[config.mk]
export PLATFORM = ihp-sg13g2
export DESIGN_NAME = dmux4_dispatch_ctrl
export DESIGN_NICKNAME = d
export VERILOG_FILES = /design/src/rtl/dmux4_pkg.sv /design/src/rtl/rr_pick4.sv /design/src/rtl/dmux4_dispatch_ctrl.sv
export SDC_FILE = /design/constraint.sdc
export NUM_CORES = 1
export LEC_CHECK = 0
export CAP_MARGIN = 15
export CORE_MARGIN = 22
export CORE_UTILIZATION = 55
export CTS_CLUSTER_SIZE = 8
export DETAILED_ROUTE_END_ITERATION = 7
export DONT_BUFFER_PORTS = 1
export HOLD_SLACK_MARGIN = 0.1
export PLACE_DENSITY_LB_ADDON = 0.3
export SYNTH_ARGS = -nofsm -noshare
export SYNTH_HDL_FRONTEND = slang
export SYNTH_SLANG_ARGS = --single-unit
[constraint.sdc]
create_clock -name clk -period 2.1 [get_ports clk]
set_input_delay 0.315 -clock clk [delete_from_list [all_inputs] [get_ports clk]]
set_output_delay 0.315 -clock clk [all_outputs]
set_load 0.01 [all_outputs]
[src/rtl/dmux4_pkg.sv]
// Shared types and helpers for the 4-way dispatch sequencer.
package dmux4_pkg;
  localparam int NUM_CH = 4;
  localparam int SEL_W  = 2;

  typedef enum logic {IDLE, HOLD} state_e;

  function automatic logic [SEL_W-1:0] rr_next(input logic [SEL_W-1:0] ptr);
    return ptr + 2'd1;
  endfunction
endpackage

[src/rtl/rr_pick4.sv]
// Combinational round-robin picker: first preferred sink from ptr, else first eligible.
module rr_pick4
  import dmux4_pkg::*;
(
  input  logic [SEL_W-1:0]  ptr,
  input  logic [NUM_CH-1:0] eligible,
  input  logic [NUM_CH-1:0] preferred,
  output logic [SEL_W-1:0]  pick,
  output logic              found
);

  logic [SEL_W-1:0] p_pick, e_pick, idx;
  logic             p_found, e_found;

  always_comb begin
    p_pick  = ptr;
    e_pick  = ptr;
    p_found = 1'b0;
    e_found = 1'b0;
    idx     = ptr;
    for (int k = 0; k < NUM_CH; k++) begin
      idx = ptr + SEL_W'(k);
      if (!p_found && preferred[idx]) begin
        p_pick  = idx;
        p_found = 1'b1;
      end
      if (!e_found && eligible[idx]) begin
        e_pick  = idx;
        e_found = 1'b1;
      end
    end
  end

  assign pick  = p_found ? p_pick : e_pick;
  assign found = p_found | e_found;

endmodule

[src/rtl/dmux4_dispatch_ctrl.sv]
// One-word holding register dispatching round-robin to four sinks.
// Optional per-sink delivery counters under DMUX4_STATS_EN.
module dmux4_dispatch_ctrl
  import dmux4_pkg::*;
#(
  parameter int WIDTH = 16,
  parameter int CNT_W = 8
) (
  input  logic                clk,
  input  logic                reset,
  input  logic [NUM_CH-1:0]   ch_en,
  input  logic                in_valid,
  output logic                in_ready,
  input  logic [WIDTH-1:0]    in_data,
  output logic [NUM_CH-1:0]   out_valid,
  input  logic [NUM_CH-1:0]   out_ready,
  output logic [WIDTH-1:0]    out_data,
  output logic [SEL_W-1:0]    out_sel
`ifdef DMUX4_STATS_EN
  , output logic [NUM_CH*CNT_W-1:0] dlv_cnt
`endif
);

  state_e           state_q, state_d;
  logic [SEL_W-1:0] ptr_q, ptr_d, sel_q, sel_d;
  logic [WIDTH-1:0] data_q, data_d;
  logic [SEL_W-1:0] pick_ptr, pick;
  logic             pick_found;
  logic             deliver, accept;

  assign out_valid = (state_q == HOLD) ? (NUM_CH'(1) << sel_q) : '0;
  assign out_data  = data_q;
  assign out_sel   = sel_q;

  assign deliver  = (state_q == HOLD) & out_ready[sel_q];
  // pick_found is exactly |ch_en, so a word is only taken when a sink exists
  assign in_ready = ((state_q == IDLE) | deliver) & pick_found;
  assign accept   = in_valid & in_ready;

  // Back-to-back accept searches from the sink after the one just served
  assign pick_ptr = deliver ? rr_next(sel_q) : ptr_q;

  rr_pick4 u_pick (
    .ptr       (pick_ptr),
    .eligible  (ch_en),
    .preferred (ch_en & out_ready),
    .pick      (pick),
    .found     (pick_found)
  );

  always_comb begin
    state_d = state_q;
    ptr_d   = ptr_q;
    sel_d   = sel_q;
    data_d  = data_q;
    if (deliver) begin
      ptr_d   = rr_next(sel_q);
      state_d = IDLE;
    end
    if (accept) begin
      state_d = HOLD;
      sel_d   = pick;
      data_d  = in_data;
    end
  end

  always_ff @(posedge clk) begin
    if (reset) begin
      state_q <= IDLE;
      ptr_q   <= '0;
      sel_q   <= '0;
      data_q  <= '0;
    end else begin
      state_q <= state_d;
      ptr_q   <= ptr_d;
      sel_q   <= sel_d;
      data_q  <= data_d;
    end
  end

`ifdef DMUX4_STATS_EN
  logic [NUM_CH-1:0][CNT_W-1:0] cnt_q;

  always_ff @(posedge clk) begin
    if (reset) begin
      cnt_q <= '0;
    end else if (deliver && (cnt_q[sel_q] != {CNT_W{1'b1}})) begin
      cnt_q[sel_q] <= cnt_q[sel_q] + 1'b1;
    end
  end

  assign dlv_cnt = cnt_q;
`else
  logic [CNT_W-1:0] unused_cnt_w;
  assign unused_cnt_w = '0;
`endif

endmodule
==> impl_metrics.env, run 1 <==
export IMPL_status="finished clean"
export IMPL_cts_clk_slew_worst_paths_ns=0.05
export IMPL_instances_no_fill=216
export IMPL_relSlewSlack=0.911
export IMPL_max_freq_ghz=0.514
export IMPL_vias=1392
export IMPL_num_fill_cells=276
export IMPL_cpPeakStageDelay_ns=0.30
export IMPL_power_leakage_nw=125
export IMPL_cts_setup_buffers=0
export IMPL_globalplace_congestion=0.527
export IMPL_yosys_register_bits=21
export IMPL_track_usage=0.0650
export IMPL_ys_types=30
export IMPL_first_global_vias=1359
export IMPL_ys_seq_area_frac=0.376
export IMPL_die_h_um=115
export IMPL_metal3_length_um=2410
export IMPL_hold_path_end="out_data[2]"
export IMPL_r2r_end="out_sel[0]"
export IMPL_fin_crit_ns=1.95
export IMPL_metal2Wirelength_um=3200
export IMPL_ys_warn_count=1
export IMPL_min_path_cells=1
export IMPL_utilization=0.606
export IMPL_drive_gt1_frac=0.0370
export IMPL_num_io_pins=50
export IMPL_cp_top_family="compound AO/OA/AOI/OAI gates"
export IMPL_antenna_diode_count=0
export IMPL_fp_dieArea_um2=13100
export IMPL_syn_inst=195
export IMPL_h_tree_depth=2
export IMPL_core_um2=4770
export IMPL_synth_largest_area_cell="dfrbpq_1"
export IMPL_synth_area_um2=2740
export IMPL_slew_violations=0
export IMPL_cts_resized=0
export IMPL_ys_flop_type="dfrbpq_1"
export IMPL_layout_nets=242
export IMPL_avgRoutedWirePerCell_um=27.6
export IMPL_critPathRequiredTime_ns=2.17
export IMPL_drv_cap=0
export IMPL_peakVddDrop_uv=3540
export IMPL_setup_violations_final=0
export IMPL_reg2reg_depth=9
export IMPL_routed_wl_um=5950
export IMPL_startpoint_type="register"
export IMPL_cts_tree="done"
export IMPL_cts_buffer_depth=2
export IMPL_cts_buffers=5
export IMPL_finalPower_uw=967
export IMPL_arrival_ns=2.02
export IMPL_fin_ws_ns=0.154
export IMPL_grt_overflow=0
export IMPL_grt_max_degree=23
export IMPL_crit_path_cell_trace="mux2_1 -> a22oi_1 -> buf_1 -> mux2_1 -> a221oi_1 -> a221oi_1 -> o21ai_1 -> nand3b_1 -> a21oi_1"
export IMPL_crit_fanout=8
export IMPL_end_kind="register"
export IMPL_crit_slowest_cell="dfrbpq_1"
export IMPL_r2r_slack_ns=0.15
export IMPL_worstSkewPairLatency_ns=0.19
export IMPL_timing_final_crit_share=0.927
export IMPL_area_growth_pct=5.43
export IMPL_synth_top_area_share=0.376
export IMPL_first_pass_iters=4
export IMPL_die_width_um=115
export IMPL_drcViolationCount=0
export IMPL_cts_sinks=21
export IMPL_rows=18
export IMPL_initial_core_util=0.575
export IMPL_setup_tns_ns=0
export IMPL_cp_num_buf_inv=1
export IMPL_post_place_ws_ns=0.202
export IMPL_hold_path_class="in -> reg"
export IMPL_cts_root_buf="buf_4"
export IMPL_wl_metal4_um=340
export IMPL_drv_fanout=0
export IMPL_avgSynthCellArea_um2=14.0
export IMPL_antenna_found_initial=0
export IMPL_criticalPathCategory="reg -> reg"
export IMPL_port_buffers=0
export IMPL_reg2reg_from="out_sel[0]"
export IMPL_avgViaCountPerCell=6.44
export IMPL_grt_first_pass_wirelength_um=9040
export IMPL_power_density_nw_per_um2=335
export IMPL_drt_iter0_drc=135
export IMPL_ant_nets=0
export IMPL_min_delay_start="reset"
export IMPL_taps=0
export IMPL_finalHoldViolations=0
export IMPL_tightest_slew_ns=0.223
export IMPL_cts_hold_buf=0
export IMPL_dpl_cell_count=208
export IMPL_fin_skew_ns=0.00492
export IMPL_grt_setup_unrepaired="no"
export IMPL_hpwl_um=4890
export IMPL_yosys_top_cells_area="dfrbpq_1 38%, nand2_1 11%, mux2_1 9.3%"
==> area by class of cell <==
cell class	instances	area, um2	area share
timing repair buffer	8	59.9	0.0207
multi-input combinational	151	1520	0.526
tie	21	152	0.0528
clock inverter	3	16.3	0.00565
inverter	7	38.1	0.0132
clock buffer	5	72.6	0.0251
sequential	21	1030	0.356
==> layout by cell type (no fill, tap or decap), drive strengths merged <==
master,Yosys,routed
nand2,43,43
a21oi,21,21
dfrbpq,21,21
tiehi,1,21
mux2,14,14
nor2,13,13
buf,15,13
and2,12,12
inv,7,10
a221oi,8,8
o21ai,7,7
nor3,6,6
a22oi,5,5
nand2b,3,3
nor4,3,3
nor2b,3,3
nand3,2,2
and3,2,2
nand3b,2,2
or2,2,2
xor2,1,1
xnor2,1,1
mux4,1,1
nand4,1,1
or4,1,1
==> worst max-delay path by stage <==
| stage | start | endpoint | slack (ns) | depth (start not counted) |
|---|---|---|---|---|
| global route | out_sel[0] | out_sel[0] | 0.02 | 9 |
| global placement | out_sel[0] | out_sel[0] | 0.28 | 9 |
| finish | out_sel[0] | out_sel[0] | 0.15 | 9 |
| floorplan | out_ready[2] | out_sel[0] | 0.52 | 10 |
| CTS | out_sel[0] | out_sel[0] | 0.17 | 9 |
| detailed placement | out_sel[0] | out_sel[0] | 0.20 | 9 |
==> worst register-to-register path: stages, from the launching register on <==
cell and delay, ns:
dfrbpq_1 0.30, mux2_1 0.23, a22oi_1 0.17, buf_1 0.26, mux2_1 0.25, a221oi_1 0.17
a221oi_1 0.15, o21ai_1 0.12, nand3b_1 0.09, a21oi_1 0.08
==> cells in the mapped netlist, types with 5 or more instances <==
master,instances
dfrbpq_1,21
inv_1,7
buf_1,9
a221oi_1,8
a21oi_1,21
a22oi_1,5
and2_1,11
mux2_1,14
nand2_1,43
nor3_1,6
o21ai_1,7
nor2_1,13
==> state kept, by name (all words and copies together) (netlist names) <==
signal / count
out_sel: 2
out_data: 16
state_q: 1
ptr_q: 2
==> per-layer routing <==
layer	global-route usage	part of all wire	vias to the layer above
Metal4	0.00456	0.057	0
Metal1	-	-	709
Metal3	0.0902	0.41	56
Metal2	0.178	0.54	627
Metal5	0	0	-
==> power breakdown <==
| group | switching, mW | total (mW) | internal (mW) |
|---|---|---|---|
| Combinational | 0.103 | 0.184 | 0.0812 |
| Sequential | 0.0232 | 0.600 | 0.577 |
| Clock | 0.0912 | 0.183 | 0.0920 |
| Total | 0.217 | 0.967 | 0.750 |
==> through the flow <==
| step | area [um2] | hold slack [ns] |
|---|---|---|
| after floorplan | 2880 | 0.298 |
| after global placement | 2800 | 0.322 |
| after detailed placement | 2800 | 0.328 |
| after CTS | 2890 | 0.176 |
| after global routing | 2890 | 0.169 |
| final | 2890 | 0.173 |
==> kinds of logic (layout without fill, tap and decap cells) <==
kind of cell           Yosys count  in the layout  share of synthesized area
XOR/XNOR                         2              2                     0.0106
flip-flops                      21             21                      0.376
multiplexers                    15             15                      0.107
AND/OR/NAND/NOR                 93             93                      0.283
other                            1             21                    0.00265
buffers and inverters           22             23                     0.0669
AO/OA/AOI/OAI                   41             41                      0.155
(Power assumes the default switching activity.)
==> run 2, diff against run 1 <==
==> constraint.sdc (replaced) <==
create_clock -name clk -period 2.3 [get_ports clk]
set_input_delay 0.345 -clock clk [delete_from_list [all_inputs] [get_ports clk]]
set_output_delay 0.345 -clock clk [all_outputs]
set_load 0.01 [all_outputs]
==> run 2 against run 1 <==
  * Sequential share of layout area shrank 0.067 points
  * Wire length shrank 4.2%
  * Flip-flop and latch count is the same
  * Combinational power shrank 7%
  * Worst hold slack gained 0.033 ns
  * Sequential power shrank 9.2%
  * Core utilization grew 0.11 points
  * Die area is the same
  * Via count shrank 2.6%
  * Cell area grew 0.19%
  * Fmax grew 8.6%
==> impl_metrics.env, run 2 (synthesized netlist as in run 1, its figures left out) <==
export IMPL_grt_max_degree=23
export IMPL_drv_fanout=0
export IMPL_arrival_ns=1.86
export IMPL_largest_reg_flops=16
export IMPL_hold_path_class="in -> reg"
export IMPL_cts_resized=0
export IMPL_track_usage=0.0639
export IMPL_routed_wl_um=5700
export IMPL_power_density_nw_per_um2=303
export IMPL_taps=0
export IMPL_antenna_diode_count=0
export IMPL_h_tree_depth=2
export IMPL_grt_setup_unrepaired="no"
export IMPL_core_um2=4770
export IMPL_cts_setup_buffers=0
export IMPL_cts_clk_slew_worst_paths_ns=0.04
export IMPL_cp_num_buf_inv=1
export IMPL_drive_gt1_frac=0.0323
export IMPL_grt_first_pass_wirelength_um=8880
export IMPL_cts_hold_buf=0
export IMPL_critPathRequiredTime_ns=2.37
export IMPL_end_kind="register"
export IMPL_fp_dieArea_um2=13100
export IMPL_port_buffers=0
export IMPL_power_leakage_nw=126
export IMPL_crit_slowest_cell="mux2_1"
export IMPL_first_pass_iters=4
export IMPL_path_common_cell="mux2_1"
export IMPL_die_h_um=115
export IMPL_setup_violations_final=0
export IMPL_cts_sinks=21
export IMPL_cpPeakStageDelay_ns=0.26
export IMPL_fin_ws_ns=0.508
export IMPL_cp_top_family="multiplexers"
export IMPL_max_freq_ghz=0.558
export IMPL_die_width_um=115
export IMPL_timing_final_crit_share=0.779
export IMPL_crit_path_cell_trace="mux2_1 -> a22oi_1 -> buf_1 -> mux2_1 -> mux4_1 -> and3_1 -> nor3_1 -> nand3b_1 -> a21oi_1"
export IMPL_initial_core_util=0.575
export IMPL_antenna_found_initial=0
export IMPL_criticalPathCategory="reg -> reg"
export IMPL_cts_buffers=5
export IMPL_ant_nets=0
export IMPL_post_place_ws_ns=0.470
export IMPL_cts_buffer_depth=2
export IMPL_finalHoldViolations=0
export IMPL_layout_nets=243
export IMPL_finalInstanceArea_um2=2890
export IMPL_metal2Wirelength_um=3130
export IMPL_highest_layer="Metal4"
export IMPL_final_common_cell="nand2_1"
export IMPL_wl_metal4_um=193
export IMPL_fin_skew_ns=0.00215
export IMPL_avgViaCountPerCell=6.25
export IMPL_drcViolationCount=0
export IMPL_slew_violations=0
export IMPL_tightest_slew_ns=0.212
export IMPL_globalplace_congestion=0.545
export IMPL_hpwl_um=4740
export IMPL_drt_iter0_drc=139
export IMPL_peakVddDrop_uv=4250
export IMPL_metal3_length_um=2380
export IMPL_fin_crit_ns=1.79
export IMPL_rows=18
export IMPL_setup_tns_ns=0
export IMPL_vias=1356
export IMPL_worstSkewPairLatency_ns=0.19
export IMPL_area_growth_pct=5.63
export IMPL_cts_tree="done"
export IMPL_status="finished clean"
export IMPL_first_global_vias=1357
export IMPL_drv_cap=0
export IMPL_num_io_pins=50
export IMPL_cts_root_buf="buf_4"
export IMPL_final_cell_mix="43 x nand2_1, 21 x a21oi_1, 21 x dfrbpq_1, 21 x tiehi, 14 x mux2_1"
export IMPL_grt_overflow=0
export IMPL_avgRoutedWirePerCell_um=26.3
export IMPL_holdWs_ns=0.206
export IMPL_startpoint_type="register"
export IMPL_dpl_cell_area_um2=2810
export IMPL_crit_fanout=8
export IMPL_relSlewSlack=0.915
run 2: path summary, 6_finish.rpt:
path | start | to | slack (ns) | cells past startpoint
hold / removal | reset | out_data[2] | 0.21 | 1
setup reg to reg | out_sel[0] | out_sel[0] | 0.51 | 9
hold reg to reg | out_data[11] | out_data[11] | 0.33 | 2
setup / recovery | out_sel[0] | out_sel[0] | 0.51 | 9
run 2: through the flow:
step	cells	util	total power, mW
3_5_place_dp	209	0.588	0.719
2_1_floorplan	215	-	0.697
3_3_place_gp	209	0.588	0.713
4_1_cts	217	0.607	0.881
6_report	217	0.607	0.878
5_1_grt	217	0.607	0.916
run 2: per-layer routing:
| metal | vias up | track usage |
|---|---|---|
| Metal5 | - | 0 |
| Metal4 | 0 | 0.00190 |
| Metal3 | 49 | 0.0930 |
| Metal2 | 597 | 0.171 |
| Metal1 | 710 | - |
run 2: area by class of cell:
| type | instances | area [um2] |
|---|---|---|
| fillers | 273 | 1870 |
| flip-flops and latches | 21 | 1030 |
| multi-input cells | 151 | 1520 |
| inverters | 7 | 38.1 |
| tie cells | 21 | 152 |
| clock buffers | 5 | 72.6 |
| repair buffers | 9 | 65.3 |
| clock inverters | 3 | 16.3 |
run 2: power by group:
part	switching [mW]	internal, mW	total, mW
registers	0.0178	0.527	0.545
clock network	0.0783	0.0838	0.162
logic	0.0964	0.0746	0.171
==> run 3, diff against run 2 <==
==> constraint.sdc (replaced) <==
create_clock -name clk -period 1.8 [get_ports clk]
set_input_delay 0.27 -clock clk [delete_from_list [all_inputs] [get_ports clk]]
set_output_delay 0.27 -clock clk [all_outputs]
set_load 0.01 [all_outputs]
==> run 3 against run 2 <==
  * Clock skew down 0.0017 ns
  * Sequential power up 28%
  * Clock power up 30%
  * Sequential share of layout area down 0.62 points
  * Die area unchanged
  * Flip-flop and latch count unchanged
  * Register-to-register slack worse by 0.44 ns
  * Cell area up 1.9%
  * Total power up 30%
  * Non-clock buffer count up 5
  * Critical path type unchanged
  * Largest power group unchanged
==> impl_metrics.env, run 3 (synthesized netlist as in run 1, its figures left out) <==
export IMPL_status="finished clean"
export IMPL_post_place_ws_ns=0.0811
export IMPL_port_buffers=0
export IMPL_setup_violations_final=0
export IMPL_cts_buffer_depth=2
export IMPL_fin_crit_ns=1.73
export IMPL_ant_nets=0
export IMPL_max_freq_ghz=0.579
export IMPL_fp_dieArea_um2=13100
export IMPL_first_global_vias=1415
export IMPL_h_tree_depth=2
export IMPL_arrival_ns=1.79
export IMPL_tightest_slew_ns=0.244
export IMPL_cts_tree="done"
export IMPL_antenna_diode_count=0
export IMPL_avgRoutedWirePerCell_um=27.7
export IMPL_fin_skew_ns=0.000480
export IMPL_cts_buffers=5
export IMPL_slew_violations=0
export IMPL_grt_max_degree=23
export IMPL_dpl_cell_area_um2=2820
export IMPL_first_pass_iters=4
export IMPL_reg2reg_from="out_sel[0]"
export IMPL_final_cell_mix="43 x nand2_1, 21 x a21oi_1, 21 x tiehi, 20 x dfrbpq_1"
export IMPL_peakVddDrop_uv=3380
export IMPL_routed_wl_um=6150
export IMPL_die_h_um=115
export IMPL_relSlewSlack=0.903
export IMPL_top_usage_layer="Metal2"
export IMPL_vias=1449
export IMPL_grt_first_pass_wirelength_um=9210
export IMPL_grt_use_metal2=0.176
export IMPL_power_density_nw_per_um2=386
export IMPL_area_growth_pct=7.68
export IMPL_avgViaCountPerCell=6.53
export IMPL_cts_sinks=21
export IMPL_hold_path_class="in -> reg"
export IMPL_crit_fanout=7
export IMPL_startpoint_type="register"
export IMPL_criticalPathCategory="reg -> reg"
export IMPL_core_um2=4770
export IMPL_finalInstanceArea_um2=2950
export IMPL_crit_path_start="out_sel[0]"
export IMPL_drv_fanout=0
export IMPL_die_width_um=115
export IMPL_initial_core_util=0.575
export IMPL_min_delay_start="reset"
export IMPL_hpwl_um=4950
export IMPL_end_kind="register"
export IMPL_largest_reg_flops=16
export IMPL_fin_ws_ns=0.0730
export IMPL_layout_nets=248
export IMPL_use_metal4=0.00570
export IMPL_track_usage=0.0663
export IMPL_cts_root_buf="buf_4"
export IMPL_drcViolationCount=0
export IMPL_timing_final_crit_share=0.959
export IMPL_taps=0
export IMPL_drive_gt1_frac=0.0450
export IMPL_globalplace_congestion=0.555
export IMPL_drv_cap=0
export IMPL_worstSkewPairLatency_ns=0.18
export IMPL_final_common_cell="nand2_1"
export IMPL_grt_overflow=0
export IMPL_grt_util_metal3=0.0956
export IMPL_finalHoldViolations=0
export IMPL_num_io_pins=50
export IMPL_drt_iter0_drc=170
export IMPL_critPathRequiredTime_ns=1.87
export IMPL_rows=18
export IMPL_power_leakage_nw=122
export IMPL_antenna_found_initial=0
export IMPL_setup_tns_ns=0
export IMPL_cts_clk_slew_worst_paths_ns=0.04
-- run 3: cell count changes in the layout (fill, tap and decap cells not counted) --
cell / change
mux2_2: +1
buf_8: +1
dfrbpq_2: +1
dfrbpq_1: -1
buf_1: +4
mux2_1: -1
-- run 3: layout make-up --
| type | count | area (um2) |
|---|---|---|
| Clock buffer | 5 | 72.6 |
| Clock inverter | 3 | 16.3 |
| Fill cell | 275 | 1820 |
| Inverter | 7 | 38.1 |
| Multi-Input combinational cell | 151 | 1520 |
| Sequential cell | 21 | 1030 |
| Tie cell | 21 | 152 |
| Timing Repair Buffer | 14 | 118 |
-- run 3: stage by stage --
stage	cells	util	hold WS [ns]	power [mW]
after floorplan	215	-	0.298	0.891
after global placement	211	0.592	0.323	0.915
after detailed placement	211	0.592	0.327	0.925
after CTS	219	0.610	0.135	1.13
after global routing	222	0.619	0.132	1.19
final	222	0.619	0.133	1.14
-- run 3: worst paths after layout --
kind / to / slack, ns / cells after the start
setup / recovery: out_sel[0] / 0.07 / 9
hold / removal: out_data[1] / 0.13 / 1
hold reg to reg: out_data[11] / 0.33 / 2
setup reg to reg: out_sel[0] / 0.07 / 9
-- run 3: timing repair --
action | CTS | global route
endpoints found under the setup margin | 0 | 1
hold endpoints to repair | 0 | 0
resized for setup | 0 | 4
setup buffers | 0 | 3
hold buffers | 0 | 0
-- run 3: layer usage --
layer	share of wire	wire, um
Metal2	0.53	3230
Metal3	0.42	2570
Metal4	0.056	347
Metal5	0	0
-- run 3: critical path: stages, from the launching register on --
cell      delay, ns
dfrbpq_2       0.20
mux2_1         0.18
a22oi_1        0.22
buf_1          0.15
mux2_2         0.23
mux2_1         0.16
a221oi_1       0.20
nor3_1         0.08
nand3b_1       0.10
a21oi_1        0.08
-- run 3: power by group --
part / switching [mW] / internal [mW]
Sequential: 0.0227 / 0.674
Clock: 0.103 / 0.107
Combinational: 0.130 / 0.103
Total: 0.255 / 0.884
